### src/rtl/arbiter_pkg.sv
// -----------------------------------------------------------------------------
// arbiter_pkg
// Shared types and constants for the event arbiter path.
//   POLARITY     : width of the one-hot polarity request bus
//   dec_state_t  : replay FSM states of polarity_event_decoder
//   REQ_ON/OFF/IDLE : one-hot request encodings driven to the event sink
//   pol_to_req() : expands a 1-bit polarity into the one-hot request code
// -----------------------------------------------------------------------------
package arbiter_pkg;

   localparam int POLARITY = 2;

   typedef enum logic [1:0] {
      IDLE    = 2'd0,
      REQ     = 2'd1,
      RELEASE = 2'd2
   } dec_state_t;

   localparam logic [POLARITY-1:0] REQ_ON   = 2'b10;
   localparam logic [POLARITY-1:0] REQ_OFF  = 2'b01;
   localparam logic [POLARITY-1:0] REQ_IDLE = 2'b00;

   // A single polarity bit can only ever produce ON or OFF, never 2'b11.
   function automatic logic [POLARITY-1:0] pol_to_req(input logic pol);
      logic [POLARITY-1:0] code;
      if (pol) begin
         code = REQ_ON;
      end else begin
         code = REQ_OFF;
      end
      return code;
   endfunction

endpackage

### src/rtl/pol_event_fifo.sv
// -----------------------------------------------------------------------------
// pol_event_fifo
// Synchronous FIFO buffering {address, polarity} events ahead of the replay FSM.
// Pushes are ignored when full and pops are ignored when empty. The head entry
// is presented combinationally on rdata_o.
//   clk_i     : clock
//   reset_n_i : synchronous active-low reset (clears pointers and count)
//   push_i    : write wdata_i if not full
//   pop_i     : advance the read pointer if not empty
//   wdata_i   : entry to write
//   rdata_o   : current head entry
//   count_o   : occupancy, 0..DEPTH
//   full_o    : count == DEPTH
//   empty_o   : count == 0
// DEPTH must be a power of 2 (>= 2) so the pointers wrap by natural overflow.
// -----------------------------------------------------------------------------
module pol_event_fifo #(
   parameter int DATA_W = 9,
   parameter int DEPTH  = 4
) (
   input  logic                       clk_i,
   input  logic                       reset_n_i,
   input  logic                       push_i,
   input  logic                       pop_i,
   input  logic [DATA_W-1:0]          wdata_i,
   output logic [DATA_W-1:0]          rdata_o,
   output logic [$clog2(DEPTH):0]     count_o,
   output logic                       full_o,
   output logic                       empty_o
);

   localparam int PTR_W = $clog2(DEPTH);
   localparam int CNT_W = PTR_W + 1;

   logic [DATA_W-1:0] mem_r [DEPTH];
   logic [PTR_W-1:0]  wr_ptr_r;
   logic [PTR_W-1:0]  rd_ptr_r;
   logic [CNT_W-1:0]  count_r;
   logic              full_s;
   logic              empty_s;
   logic              do_push_s;
   logic              do_pop_s;

   assign full_s    = (count_r == CNT_W'(DEPTH));
   assign empty_s   = (count_r == {CNT_W{1'b0}});
   assign do_push_s = push_i && !full_s;
   assign do_pop_s  = pop_i && !empty_s;

   // Pointer and occupancy bookkeeping; simultaneous push/pop leaves count unchanged.
   always_ff @(posedge clk_i) begin
      if (!reset_n_i) begin
         wr_ptr_r <= {PTR_W{1'b0}};
         rd_ptr_r <= {PTR_W{1'b0}};
         count_r  <= {CNT_W{1'b0}};
      end else begin
         if (do_push_s) begin
            wr_ptr_r <= wr_ptr_r + PTR_W'(1);
         end else begin
            wr_ptr_r <= wr_ptr_r;
         end
         if (do_pop_s) begin
            rd_ptr_r <= rd_ptr_r + PTR_W'(1);
         end else begin
            rd_ptr_r <= rd_ptr_r;
         end
         case ({do_push_s, do_pop_s})
            2'b10:   count_r <= count_r + CNT_W'(1);
            2'b01:   count_r <= count_r - CNT_W'(1);
            default: count_r <= count_r;
         endcase
      end
   end

   // Storage array; contents are don't-care until written, so no reset.
   always_ff @(posedge clk_i) begin
      if (do_push_s) begin
         mem_r[wr_ptr_r] <= wdata_i;
      end
   end

   assign rdata_o = mem_r[rd_ptr_r];
   assign count_o = count_r;
   assign full_o  = full_s;
   assign empty_o = empty_s;

endmodule

### src/rtl/polarity_event_decoder.sv
// -----------------------------------------------------------------------------
// polarity_event_decoder
// Buffers {address, polarity} events and replays each one to an event sink over
// a 4-phase req/ack handshake, re-expanding polarity to one-hot (10=ON, 01=OFF).
//   clk_i, reset_n_i : clock, synchronous active-low reset
//   evt_valid_i/evt_ready_o/evt_addr_i/evt_pol_i : upstream event interface
//   req_o, addr_o    : registered one-hot request and its address to the sink
//   ack_i            : sink acknowledge
//   busy_o           : FSM not IDLE or FIFO non-empty
//   fifo_count_o     : FIFO occupancy
//   timeout_err_o    : sticky timeout flag
// Optional feature macro: POL_DEC_TIMEOUT_EN. When defined, a request that sees
// no ack for TIMEOUT_CYCLES cycles is dropped and timeout_err_o sets until reset.
// When undefined, REQ waits indefinitely and timeout_err_o is tied low.
// -----------------------------------------------------------------------------
module polarity_event_decoder
   import arbiter_pkg::*;
#(
   parameter int ADDR_W         = 8,
   parameter int FIFO_DEPTH     = 4,
   parameter int TIMEOUT_CYCLES = 255
) (
   input  logic                         clk_i,
   input  logic                         reset_n_i,
   input  logic                         evt_valid_i,
   output logic                         evt_ready_o,
   input  logic [ADDR_W-1:0]            evt_addr_i,
   input  logic                         evt_pol_i,
   output logic [POLARITY-1:0]          req_o,
   output logic [ADDR_W-1:0]            addr_o,
   input  logic                         ack_i,
   output logic                         busy_o,
   output logic [$clog2(FIFO_DEPTH):0]  fifo_count_o,
   output logic                         timeout_err_o
);

   localparam int ENTRY_W = ADDR_W + 1;

   // Reject configurations the pointer arithmetic and timeout compare cannot support.
   if (FIFO_DEPTH < 2 || (FIFO_DEPTH & (FIFO_DEPTH - 1)) != 0) begin : g_bad_depth
      $error("FIFO_DEPTH must be a power of 2 and at least 2");
   end
   if (TIMEOUT_CYCLES < 1) begin : g_bad_timeout
      $error("TIMEOUT_CYCLES must be at least 1");
   end

   dec_state_t           state_r;
   logic [POLARITY-1:0]  req_r;
   logic [ADDR_W-1:0]    addr_r;
   logic [ENTRY_W-1:0]   head_s;
   logic                 fifo_full_s;
   logic                 fifo_empty_s;
   logic                 pop_s;
   logic                 tmo_expire_s;

   // Only an idle FSM consumes the FIFO head.
   assign pop_s = (state_r == IDLE) && !fifo_empty_s;

   pol_event_fifo #(
      .DATA_W (ENTRY_W),
      .DEPTH  (FIFO_DEPTH)
   ) u_fifo (
      .clk_i     (clk_i),
      .reset_n_i (reset_n_i),
      .push_i    (evt_valid_i),
      .pop_i     (pop_s),
      .wdata_i   ({evt_addr_i, evt_pol_i}),
      .rdata_o   (head_s),
      .count_o   (fifo_count_o),
      .full_o    (fifo_full_s),
      .empty_o   (fifo_empty_s)
   );

`ifdef POL_DEC_TIMEOUT_EN
   localparam int              TMO_W    = $clog2(TIMEOUT_CYCLES + 1);
   localparam logic [TMO_W-1:0] TMO_LAST = TMO_W'(TIMEOUT_CYCLES - 1);

   logic [TMO_W-1:0] tmo_cnt_r;
   logic             tmo_err_r;

   // The counter holds (REQ cycles elapsed - 1); ack in the final cycle still wins.
   assign tmo_expire_s = (state_r == REQ) && !ack_i && (tmo_cnt_r == TMO_LAST);

   // REQ-cycle counter, cleared on REQ entry, plus the sticky error flag.
   always_ff @(posedge clk_i) begin
      if (!reset_n_i) begin
         tmo_cnt_r <= {TMO_W{1'b0}};
         tmo_err_r <= 1'b0;
      end else begin
         if (pop_s) begin
            tmo_cnt_r <= {TMO_W{1'b0}};
         end else if (state_r == REQ && !tmo_expire_s) begin
            tmo_cnt_r <= tmo_cnt_r + TMO_W'(1);
         end else begin
            tmo_cnt_r <= tmo_cnt_r;
         end
         if (tmo_expire_s) begin
            tmo_err_r <= 1'b1;
         end else begin
            tmo_err_r <= tmo_err_r;
         end
      end
   end

   assign timeout_err_o = tmo_err_r;
`else
   assign tmo_expire_s  = 1'b0;
   assign timeout_err_o = 1'b0;
`endif

   // Replay FSM: request outputs are registered so req_o/addr_o are glitch-free
   // and cannot change while a request is being presented.
   always_ff @(posedge clk_i) begin
      if (!reset_n_i) begin
         state_r <= IDLE;
         req_r   <= REQ_IDLE;
         addr_r  <= {ADDR_W{1'b0}};
      end else begin
         case (state_r)
            IDLE: begin
               if (pop_s) begin
                  state_r <= REQ;
                  req_r   <= pol_to_req(head_s[0]);
                  addr_r  <= head_s[ENTRY_W-1:1];
               end else begin
                  state_r <= IDLE;
                  req_r   <= REQ_IDLE;
               end
            end
            REQ: begin
               if (ack_i) begin
                  state_r <= RELEASE;
                  req_r   <= REQ_IDLE;
               end else if (tmo_expire_s) begin
                  state_r <= IDLE;
                  req_r   <= REQ_IDLE;
               end else begin
                  state_r <= REQ;
               end
            end
            RELEASE: begin
               req_r <= REQ_IDLE;
               if (!ack_i) begin
                  state_r <= IDLE;
               end else begin
                  state_r <= RELEASE;
               end
            end
            default: begin
               state_r <= IDLE;
               req_r   <= REQ_IDLE;
            end
         endcase
      end
   end

   assign req_o       = req_r;
   assign addr_o      = addr_r;
   assign evt_ready_o = !fifo_full_s;
   assign busy_o      = (state_r != IDLE) || !fifo_empty_s;

endmodule
### config.mk
export PLATFORM = ihp-sg13g2
export DESIGN_NAME = polarity_event_decoder
export DESIGN_NICKNAME = d
export VERILOG_FILES = /design/src/rtl/arbiter_pkg.sv /design/src/rtl/pol_event_fifo.sv /design/src/rtl/polarity_event_decoder.sv
export SDC_FILE = /design/constraint.sdc
export NUM_CORES = 1
export LEC_CHECK = 0
export ABC_AREA = 1
export BUFFER_PORTS_ARGS = -buffer_cell sg13g2_buf_2
export CORE_AREA = 22 22 117 120
export DETAILED_ROUTE_END_ITERATION = 10
export DIE_AREA = 0 0 139 142
export PLACE_DENSITY = 0.76
export RECOVER_POWER = 50
export SYNTH_ARGS = -nofsm -noshare
export SYNTH_HDL_FRONTEND = slang
export SYNTH_SLANG_ARGS = --single-unit
### constraint.sdc
create_clock -name clk_i -period 1.9 [get_ports clk_i]
set_clock_uncertainty 0.1 [all_clocks]
set_input_delay 0.285 -clock clk_i [delete_from_list [all_inputs] [get_ports clk_i]]
set_output_delay 0.285 -clock clk_i [all_outputs]
set_load 0.005 [all_outputs]
==> results.toml, run 1 <==
[drt]
ant_nets = 0
drt_iter0_markers = 109
wl_um = 7840
drc = 0
routed_via_density = 5.15
first_pass_iters = 4
dr_total_vias = 2040
wire_per_inst_um = 19.8

[layout]
antennaDiodeCount = 0
area_growth_pct = 20.0
utilization_pct = 64.9
layout-drive-gt1-share_pct = 7.83
mostFrequentLayoutCells = "57 x dfrbpq_1, 57 x tiehi, 55 x nand2_1, 48 x o21ai_1, 38 x inv_1"
finalNetCount = 404

[worst_setup_path]
worstPathMaxFanout = 8
worstPathArrival_ns = 1.52
start_kind = "flop"
slowest_delay_ns = 0.22
worstPathCellList = "nor2_1 -> a21oi_1 -> nand3_1 -> buf_1 -> nand2_1 -> o21ai_1"
crit_type = "flop to flop"
reg2reg_to = "u_fifo.mem_r[0][5]"
crit_end = "u_fifo.mem_r[0][5]"
ff2ff_setup_slack_ns = 0.48
rr_startpoint = "u_fifo.count_o[0]"
reg2regPathDepth = 6
endpoint_kind = "flop"
cp_slowest_cell = "a21oi_1"
crit_required_ns = 2.00
setup.worst_path.start = "u_fifo.count_o[0]"

[sta]
max_slew_margin_pct = 85.2
setup_slack_ns = 0.480
setup_viol = 0
final_max_slew_viol_count = 0
hold_ws_ns = 0.0353
worst_slew_pin_slew_ns = 0.372
fmax_mhz = 704
final_hold_viol_count = 0
drv_fanout = 1
rsz0062_at_grt = "false"
fin_crit_ns = 1.42
setup_tns_ns = 0
fin_crit_sh_pct = 74.7

[power_and_ir_drop]
p_leak_uw = 0.220
ir_drop_v = 0.00729
power_density_nw_per_um2 = 691

[yosys]
syn_avg_cell_area_um2 = 16.9
yosysWarnings = 1
synth_seq_cells = 57
seq_area_frac_synth_pct = 57.8
syn-cell-area_um2 = 4830
yosysUniqueCellTypes = 24
syn_inst = 285

[floorplan]
initial_utilization_pct = 54.0
core.rowCount = 25
die_h_um = 142
dieArea_um2 = 19700
core-area_um2 = 8940
io_pins = 29
num_tap_cells = 0
fp.dieW_um = 139

[cts]
cts_tree = "built"
root_buffer = "buf_4"
cts.repair.resized = 0
htreeDepth = 4
cts_sinks = 57
post-cts-setup-buffers = 0
path_clk_slew_ns = 0.03
cts_inserted_buffers = 17
insertion_delay_ns = 0.33
cts_hold_buf = 0
cts_buffer_depth = 2

[global_routing]
grt_first_pass_wirelength_um = 13000
antenna_found_initial = 0
grt_max_degree = 17
grt_pass1_vias = 2188
grt.total_usage_pct = 5.99
overflow = 0

[place]
io_buffers = 27
dpl_worst_slack_ns = 0.449
post-dp-hpwl_um = 6080
gp_congestion = 0.507

[worst_hold_path]
hold_path_class = "input port to flop"

[flow_run]
cap_violations = 0

[status]
run_status = "finished, violations left"
failed_checks = "max-fanout violations"
[final cells by class]
type / instances / area (µm²)
inverter: 31 / 169
clock buffer: 17 / 392
fill: 479 / 3140
clock inverter: 7 / 38.1
tie: 58 / 421
multi-input combinational: 182 / 1640
timing repair buffer: 44 / 343
sequential: 57 / 2790
[power breakdown]
group	total, µW	switching [µW]	internal, µW
clock	992	347	644
sequential	2240	125	2110
combinational	773	454	319
[flip-flops by register name (all words and copies together), names as in the netlist, named ones only]
signal,count
u_fifo.rd_ptr_r,2
req_o,2
u_fifo.wr_ptr_r,2
addr_o,8
u_fifo.count_o,3
u_fifo.mem_r,36
state_r,2
[per-stage QoR]
step	cells	total power, µW	cell area (µm²)
6_report	396	4000	5800
4_1_cts	396	4070	5850
5_1_grt	396	4220	5800
3_5_place_dp	372	3060	5420
2_1_floorplan	341	2830	5230
3_3_place_gp	372	3030	5420
[Yosys cell counts]
library cell | n | area share (%)
a22oi_1 | 8 | 1.8
and3_1 | 2 | 0.53
tielo | 1 | 0.15
buf_4 | 3 | 0.90
nor2_1 | 7 | 1.1
mux2_1 | 8 | 3.0
nor3_1 | 3 | 0.56
nand2b_1 | 11 | 2.1
dfrbpq_1 | 57 | 58
xnor2_1 | 1 | 0.30
and2_1 | 1 | 0.19
nor2_2 | 2 | 0.45
buf_2 | 2 | 0.38
nand2_2 | 5 | 1.1
a21o_1 | 1 | 0.26
a21oi_1 | 27 | 5.1
nand2_1 | 51 | 7.7
buf_1 | 4 | 0.60
nand3_1 | 6 | 1.1
tiehi | 1 | 0.15
buf_8 | 4 | 2.0
inv_1 | 31 | 3.5
a21oi_2 | 1 | 0.30
o21ai_1 | 48 | 9.0
[per-layer routing]
layer	share of wire (%)	global-route usage (%)	wire length [µm]
Metal2	56	15.5	4430
Metal3	42	9.28	3320
Metal4	1.2	0	91
Metal5	0	0	0
[worst max-delay path: cells and delay by family (launching register included)]
family	cells	cell delay [ns]
AOI/OAI and AO/OA	2	0.27
buffers and inverters	1	0.20
DFF	1	0.19
and+or+nand+nor	3	0.51
[kinds of logic after synthesis]
group           synth area share [%]
xor+xnor                       0.301
buf+inv                         7.33
simple gates                    14.8
flops                           57.8
mux                             3.01
other cells                    0.301
compound gates                  16.5
[how the worst min path moves through the flow]
stage | slack (ns) | to | cells after the start | start
CTS | 0.03 | state_r[1] | 3 | ack_i
floorplan | 0.17 | u_fifo.mem_r[3][1] | 2 | u_fifo.mem_r[3][1]
detailed placement | 0.18 | u_fifo.mem_r[3][2] | 2 | u_fifo.mem_r[3][2]
global placement | 0.18 | u_fifo.mem_r[1][5] | 2 | u_fifo.mem_r[1][5]
global route | 0.02 | state_r[1] | 3 | ack_i
finish | 0.04 | state_r[1] | 3 | ack_i
(Power assumes the default switching activity.)
==> run 2: changes to the inputs <==
--- a/config.mk
+++ b/config.mk
@@ -7,10 +7,10 @@
 export LEC_CHECK = 0
 export ABC_AREA = 1
 export BUFFER_PORTS_ARGS = -buffer_cell sg13g2_buf_2
-export CORE_AREA = 22 22 117 120
+export CORE_AREA = 22 22 120 123
 export DETAILED_ROUTE_END_ITERATION = 10
-export DIE_AREA = 0 0 139 142
-export PLACE_DENSITY = 0.76
+export DIE_AREA = 0 0 142 145
+export PLACE_DENSITY = 0.75
 export RECOVER_POWER = 50
 export SYNTH_ARGS = -nofsm -noshare
 export SYNTH_HDL_FRONTEND = slang
==> constraint.sdc (replaced) <==
create_clock -name clk_i -period 1.18 [get_ports clk_i]
set_clock_uncertainty 0.1 [all_clocks]
set_input_delay 0.177 -clock clk_i [delete_from_list [all_inputs] [get_ports clk_i]]
set_output_delay 0.177 -clock clk_i [all_outputs]
set_load 0.005 [all_outputs]
==> run 2 against run 1 <==
Net effect:
- the flow still finishes with violations (max-fanout violations)
- maximum frequency grew 24%
- hold slack lost 0.027 ns
- global-route usage shrank 0.052 points
- via count grew 8.2%
- sequential power grew 61%
- first-iteration DRC count shrank 4.6%
- sequential cell count is the same
- worst setup slack lost 0.44 ns
- final area grew 8.5%
- die area grew 4.3%
- utilization grew 0.48 points
- largest cell class unchanged
- highest routed layer unchanged
==> results.toml, run 2 (synthesis results as in run 1) <==
[place]
dpl_worst_slack_ns = -0.0129
post-dp-hpwl_um = 6190
gp_congestion = 0.489
io_buffers = 27

[power_and_ir_drop]
switching_power_uw = 1600
combPwrFrac_pct = 22.5
power_density_nw_per_um2 = 1070
total_power_uw = 6720
seqPwrFrac_pct = 53.7
intPower_uw = 5130
swShare_pct = 23.7
p_leak_uw = 0.242
ir_drop_v = 0.00916
p_clk_share_pct = 23.8

[layout]
mostFrequentLayoutCells = "57 x tiehi, 53 x dfrbpq_1, 50 x nand2_1, 48 x o21ai_1, 40 x buf_1"
register_area_um2 = 2800
area_growth_pct = 30.2
finalNetCount = 440
layout-drive-gt1-share_pct = 14.4
final_common_cell = "tiehi"
antennaDiodeCount = 0
largest_reg_flops = 36
top_register = "u_fifo.mem_r"
multi_input_area_um2 = 1670
num-fill-cells = 504
utilization_pct = 65.3

[sta]
drv_fanout = 1
setup_slack_ns = 0.0359
fin_crit_ns = 1.14
final_max_slew_viol_count = 0
setup_viol = 0
worst_slew_pin_slew_ns = 0.194
fmax_mhz = 874
setup_tns_ns = 0
max_slew_margin_pct = 92.3
final_hold_viol_count = 0
rsz0062_at_grt = "true"
fin_crit_sh_pct = 97.0

[drt]
ant_nets = 0
wl_um = 8580
wire_per_inst_um = 19.9
dr_total_vias = 2208
routed_via_density = 5.11
drt_iter0_markers = 104
first_pass_iters = 4
drc = 0

[flow_run]
cap_violations = 0

[worst_setup_path]
start_kind = "flop"
worst_path_most_repeated_cell = "nand2_2"
crit_required_ns = 1.27
reg2regPathDepth = 8
worstPathCellList = "nor2_2 -> buf_2 -> nand2_2 -> nand2_2 -> nor2_2 -> nand2_2 -> buf_8 -> o21ai_1"
crit_buf_inv = 2
worstPathMaxFanout = 8
worstPathArrival_ns = 1.24
cp_slowest_cell = "dfrbpq_2"
endpoint_kind = "flop"
crit_type = "flop to flop"
rr_startpoint = "u_fifo.count_o[0]"
ff2ff_setup_slack_ns = 0.04
slowest_delay_ns = 0.19
path_delay_family = "simple AND/OR/NAND/NOR gates"
reg2reg_to = "u_fifo.mem_r[1][5]"

[cts]
cts_tree = "built"
insertion_delay_ns = 0.33
cts_buffer_depth = 2
root_buffer = "buf_4"
htreeDepth = 4
path_clk_slew_ns = 0.03
cts_inserted_buffers = 17
cts_sinks = 57

[worst_hold_path]
min_path_cells = 3
holdPathEnd = "u_fifo.mem_r[2][0]"
worstHoldStart = "evt_pol_i"
hold_path_class = "input port to flop"

[global_routing]
grt_first_pass_wirelength_um = 13500
grt_pass1_vias = 2229
grt.total_usage_pct = 5.94
overflow = 0
grt_max_degree = 17
antenna_found_initial = 0

[status]
run_status = "finished, violations left"
failed_checks = "max-fanout violations"

[floorplan]
io_pins = 29
fp.dieW_um = 142
core.rowCount = 26
dieArea_um2 = 20600
num_tap_cells = 0
die_h_um = 145
initial_utilization_pct = 50.2
core-area_um2 = 9620
==> run 2: cell types whose count changed in the layout (fill, tap and decap cells not counted), moves of 3 or more <==
cell           delta
buf_1             +9
dfrbpq_1          -4
buf_2            +10
buf_4             +4
nand2_1           -5
nand2_2           +5
dlygate4sd3_1    +10
nor2_2            +3
buf_8             +3
nor2_1            -3
dfrbpq_2          +4
==> run 2: cell type report <==
| type | instances | area share [%] |
|---|---|---|
| multi-input combinational | 182 | 26.6 |
| sequential | 57 | 44.5 |
| clock buffer | 17 | 6.23 |
| clock inverter | 7 | 0.606 |
| tie | 58 | 6.70 |
| inverter | 31 | 2.71 |
| timing repair buffer | 80 | 12.6 |
==> run 2: worst max path at each step <==
| stage | to | slack, ns | from | cells after the start |
|---|---|---|---|---|
| after detailed placement | u_fifo.mem_r[2][7] | -0.01 | u_fifo.count_o[0] | 5 |
| after floorplan | u_fifo.wr_ptr_r[1] | 0.15 | u_fifo.count_o[0] | 7 |
| after global routing | u_fifo.mem_r[1][5] | -0.05 | u_fifo.count_o[0] | 8 |
| final | u_fifo.mem_r[1][5] | 0.04 | u_fifo.count_o[0] | 8 |
| after CTS | busy_o | 0.004 | state_r[1] | 5 |
| after global placement | u_fifo.mem_r[0][2] | 0.04 | u_fifo.count_o[0] | 5 |
==> run 2: what timing repair did <==
action                                  in CTS  in global routing
resized for setup                            5                 11
gates cloned                                 0                  0
setup buffers                                5                 14
hold buffers                                10                  0
hold endpoints to repair                    28                  0
endpoints found under the setup margin       6                 46
pin swaps                                    1                  9
==> run 2: metal layers <==
metal   track usage, %  wire length [µm]  share of wire (%)
Metal2            15.2              4590                 53
Metal3            9.22              3760                 44
Metal4               0               241                2.8
Metal5               0                 0                  0
==> run 2: tightest hold or removal path, stage by stage <==
cell and delay, ns:
buf_2 0.06, inv_1 0.09, o21ai_1 0.08
==> run 2: stage by stage <==
step	instance area (µm²)	hold WS [ns]	cells
floorplan	5230	0.165	341
global placement	5510	0.177	380
detailed placement	5510	0.179	380
CTS	6150	0.000982	419
global route	6290	0.00219	432
finish	6290	0.00823	432
==> run 2: power by group through the flow <==
stage                     clock network [µW]  registers [µW]  logic, µW
final                                   1600            3610       1510
after detailed placement                   0            3640       1360
after CTS                               1630            3620       1440
after global routing                    1710            3660       1710
after global placement                     0            3620       1300
after floorplan                            0            3580        977
==> run 3: changes to the inputs <==
--- a/config.mk
+++ b/config.mk
@@ -7,9 +7,9 @@
 export LEC_CHECK = 0
 export ABC_AREA = 1
 export BUFFER_PORTS_ARGS = -buffer_cell sg13g2_buf_2
-export CORE_AREA = 22 22 120 123
+export CORE_AREA = 18 18 116 119
 export DETAILED_ROUTE_END_ITERATION = 10
-export DIE_AREA = 0 0 142 145
+export DIE_AREA = 0 0 134 137
 export PLACE_DENSITY = 0.75
 export RECOVER_POWER = 50
 export SYNTH_ARGS = -nofsm -noshare
==> run 3 against run 2 <==
Net effect:
- the flow still finishes with violations (max-fanout violations)
- register-to-register slack about the same
- largest cell class unchanged
- largest power group unchanged
- utilization grew 0.19 points
- critical endpoint is now busy_o
- final area shrank 0.20%
- sequential share of layout area grew 0.12 points
- non-clock buffer count down 6
- clock-buffer cell count did not move
- critical path depth is 4 lower
- first-iteration DRC count shrank 4.8%
- final cell count fell by 1.4%
==> results.toml, run 3 (synthesis results as in run 1) <==
[status]
run_status = "finished, violations left"
failed_checks = "max-fanout violations"

[worst_setup_path]
rr_startpoint = "u_fifo.count_o[0]"
worstPathArrival_ns = 0.87
worstPathMaxFanout = 3
crit_required_ns = 0.90
endpoint_kind = "primary output"
ff2ff_setup_slack_ns = 0.05
reg2regPathDepth = 8
reg2reg_to = "u_fifo.mem_r[2][6]"
crit_end = "busy_o"
start_kind = "flop"
setup.worst_path.start = "u_fifo.count_o[0]"
crit_type = "flop to primary output"

[layout]
layout-drive-gt1-share_pct = 15.3
top_register = "u_fifo.mem_r"
final_common_cell = "tiehi"
largest_reg_flops = 36
final_area_um2 = 6270
area_growth_pct = 30.0
finalNetCount = 434
antennaDiodeCount = 0
num-fill-cells = 465
mostFrequentLayoutCells = "57 x tiehi, 52 x dfrbpq_1, 49 x nand2_1, 48 x o21ai_1, 38 x inv_1"
utilization_pct = 65.5

[global_routing]
grt_first_pass_wirelength_um = 13400
grt_pass1_vias = 2268
overflow = 0
grt_max_degree = 17
antenna_found_initial = 0
grt.total_usage_pct = 6.62

[floorplan]
die_h_um = 137
dieArea_um2 = 18400
io_pins = 29
core.rowCount = 26
fp.dieW_um = 134
initial_utilization_pct = 50.4
num_tap_cells = 0
core-area_um2 = 9580

[drt]
dr_total_vias = 2268
wire_per_inst_um = 19.8
wl_um = 8440
drc = 0
first_pass_iters = 4
routed_via_density = 5.32
ant_nets = 0
drt_iter0_markers = 99

[cts]
cts_tree = "built"
insertion_delay_ns = 0.33
htreeDepth = 4
path_clk_slew_ns = 0.03
cts_inserted_buffers = 17
cts_buffer_depth = 2
root_buffer = "buf_4"
cts_sinks = 57

[place]
post-dp-hpwl_um = 6090
placed_area_um2 = 5570
gp_congestion = 0.454
io_buffers = 27

[sta]
fmax_mhz = 869
fin_crit_ns = 1.15
final_max_slew_viol_count = 0
setup_tns_ns = 0
max_slew_margin_pct = 92.3
setup_viol = 0
final_hold_viol_count = 0
hold_ws_ns = 0.0619
drv_fanout = 1
rsz0062_at_grt = "true"
fin_crit_sh_pct = 97.5
worst_slew_pin_slew_ns = 0.194

[power_and_ir_drop]
total_power_uw = 6780
p_leak_uw = 0.247
power_density_nw_per_um2 = 1080
ir_drop_v = 0.00497

[flow_run]
cap_violations = 0

[worst_hold_path]
hold_path_class = "input port to flop"
min_path_cells = 4
[run 3: final cells by class]
type,instances,area [µm²],share of cell area [%]
inverter,31,169,2.69
clock inverter,7,38.1,0.607
timing repair buffer,74,769,12.3
tie,58,421,6.71
multi-input combinational,182,1680,26.8
clock buffer,17,392,6.25
sequential,57,2800,44.6
[run 3: where the power goes]
group          switching (µW)  internal (µW)
clock                     565           1040
combinational             822            722
sequential                219           3410
total                    1610           5170
[run 3: worst min path at each step]
stage,start,end
finish,evt_valid_i,u_fifo.wr_ptr_r[0]
global route,evt_valid_i,u_fifo.wr_ptr_r[0]
CTS,evt_valid_i,u_fifo.wr_ptr_r[0]
detailed placement,u_fifo.mem_r[2][3],u_fifo.mem_r[2][3]
global placement,u_fifo.mem_r[3][2],u_fifo.mem_r[3][2]
floorplan,u_fifo.mem_r[3][1],u_fifo.mem_r[3][1]
[run 3: metal layers]
metal   wire (µm)  GRT usage [%]  up-vias
Metal1          -              -     1209
Metal2       4540           16.8     1005
Metal3       3650           10.3       54
Metal4        248              0        0
Metal5          0              0        -
[run 3: what timing repair did]
action / CTS / global route
setup endpoints to repair: 1 / 41
setup buffers: 5 / 5
hold buffers: 11 / 0
pin swaps: 1 / 4
hold endpoints to repair: 33 / 0
gates resized for setup: 4 / 12
[run 3: worst max-delay path, cell delays in order, from the launching register on]
cell and delay [ns]:
dfrbpq_2 0.19, nor2_2 0.10, and2_1 0.13, nand2_2 0.05, buf_2 0.08
[run 3: through the flow]
stage / setup WS (ns) / std cells
3_3_place_gp: 0.115 / 382
2_1_floorplan: 0.149 / 341
3_5_place_dp: 0.0659 / 382
5_1_grt: -0.0367 / 426
4_1_cts: -0.00841 / 422
6_report: 0.0296 / 426
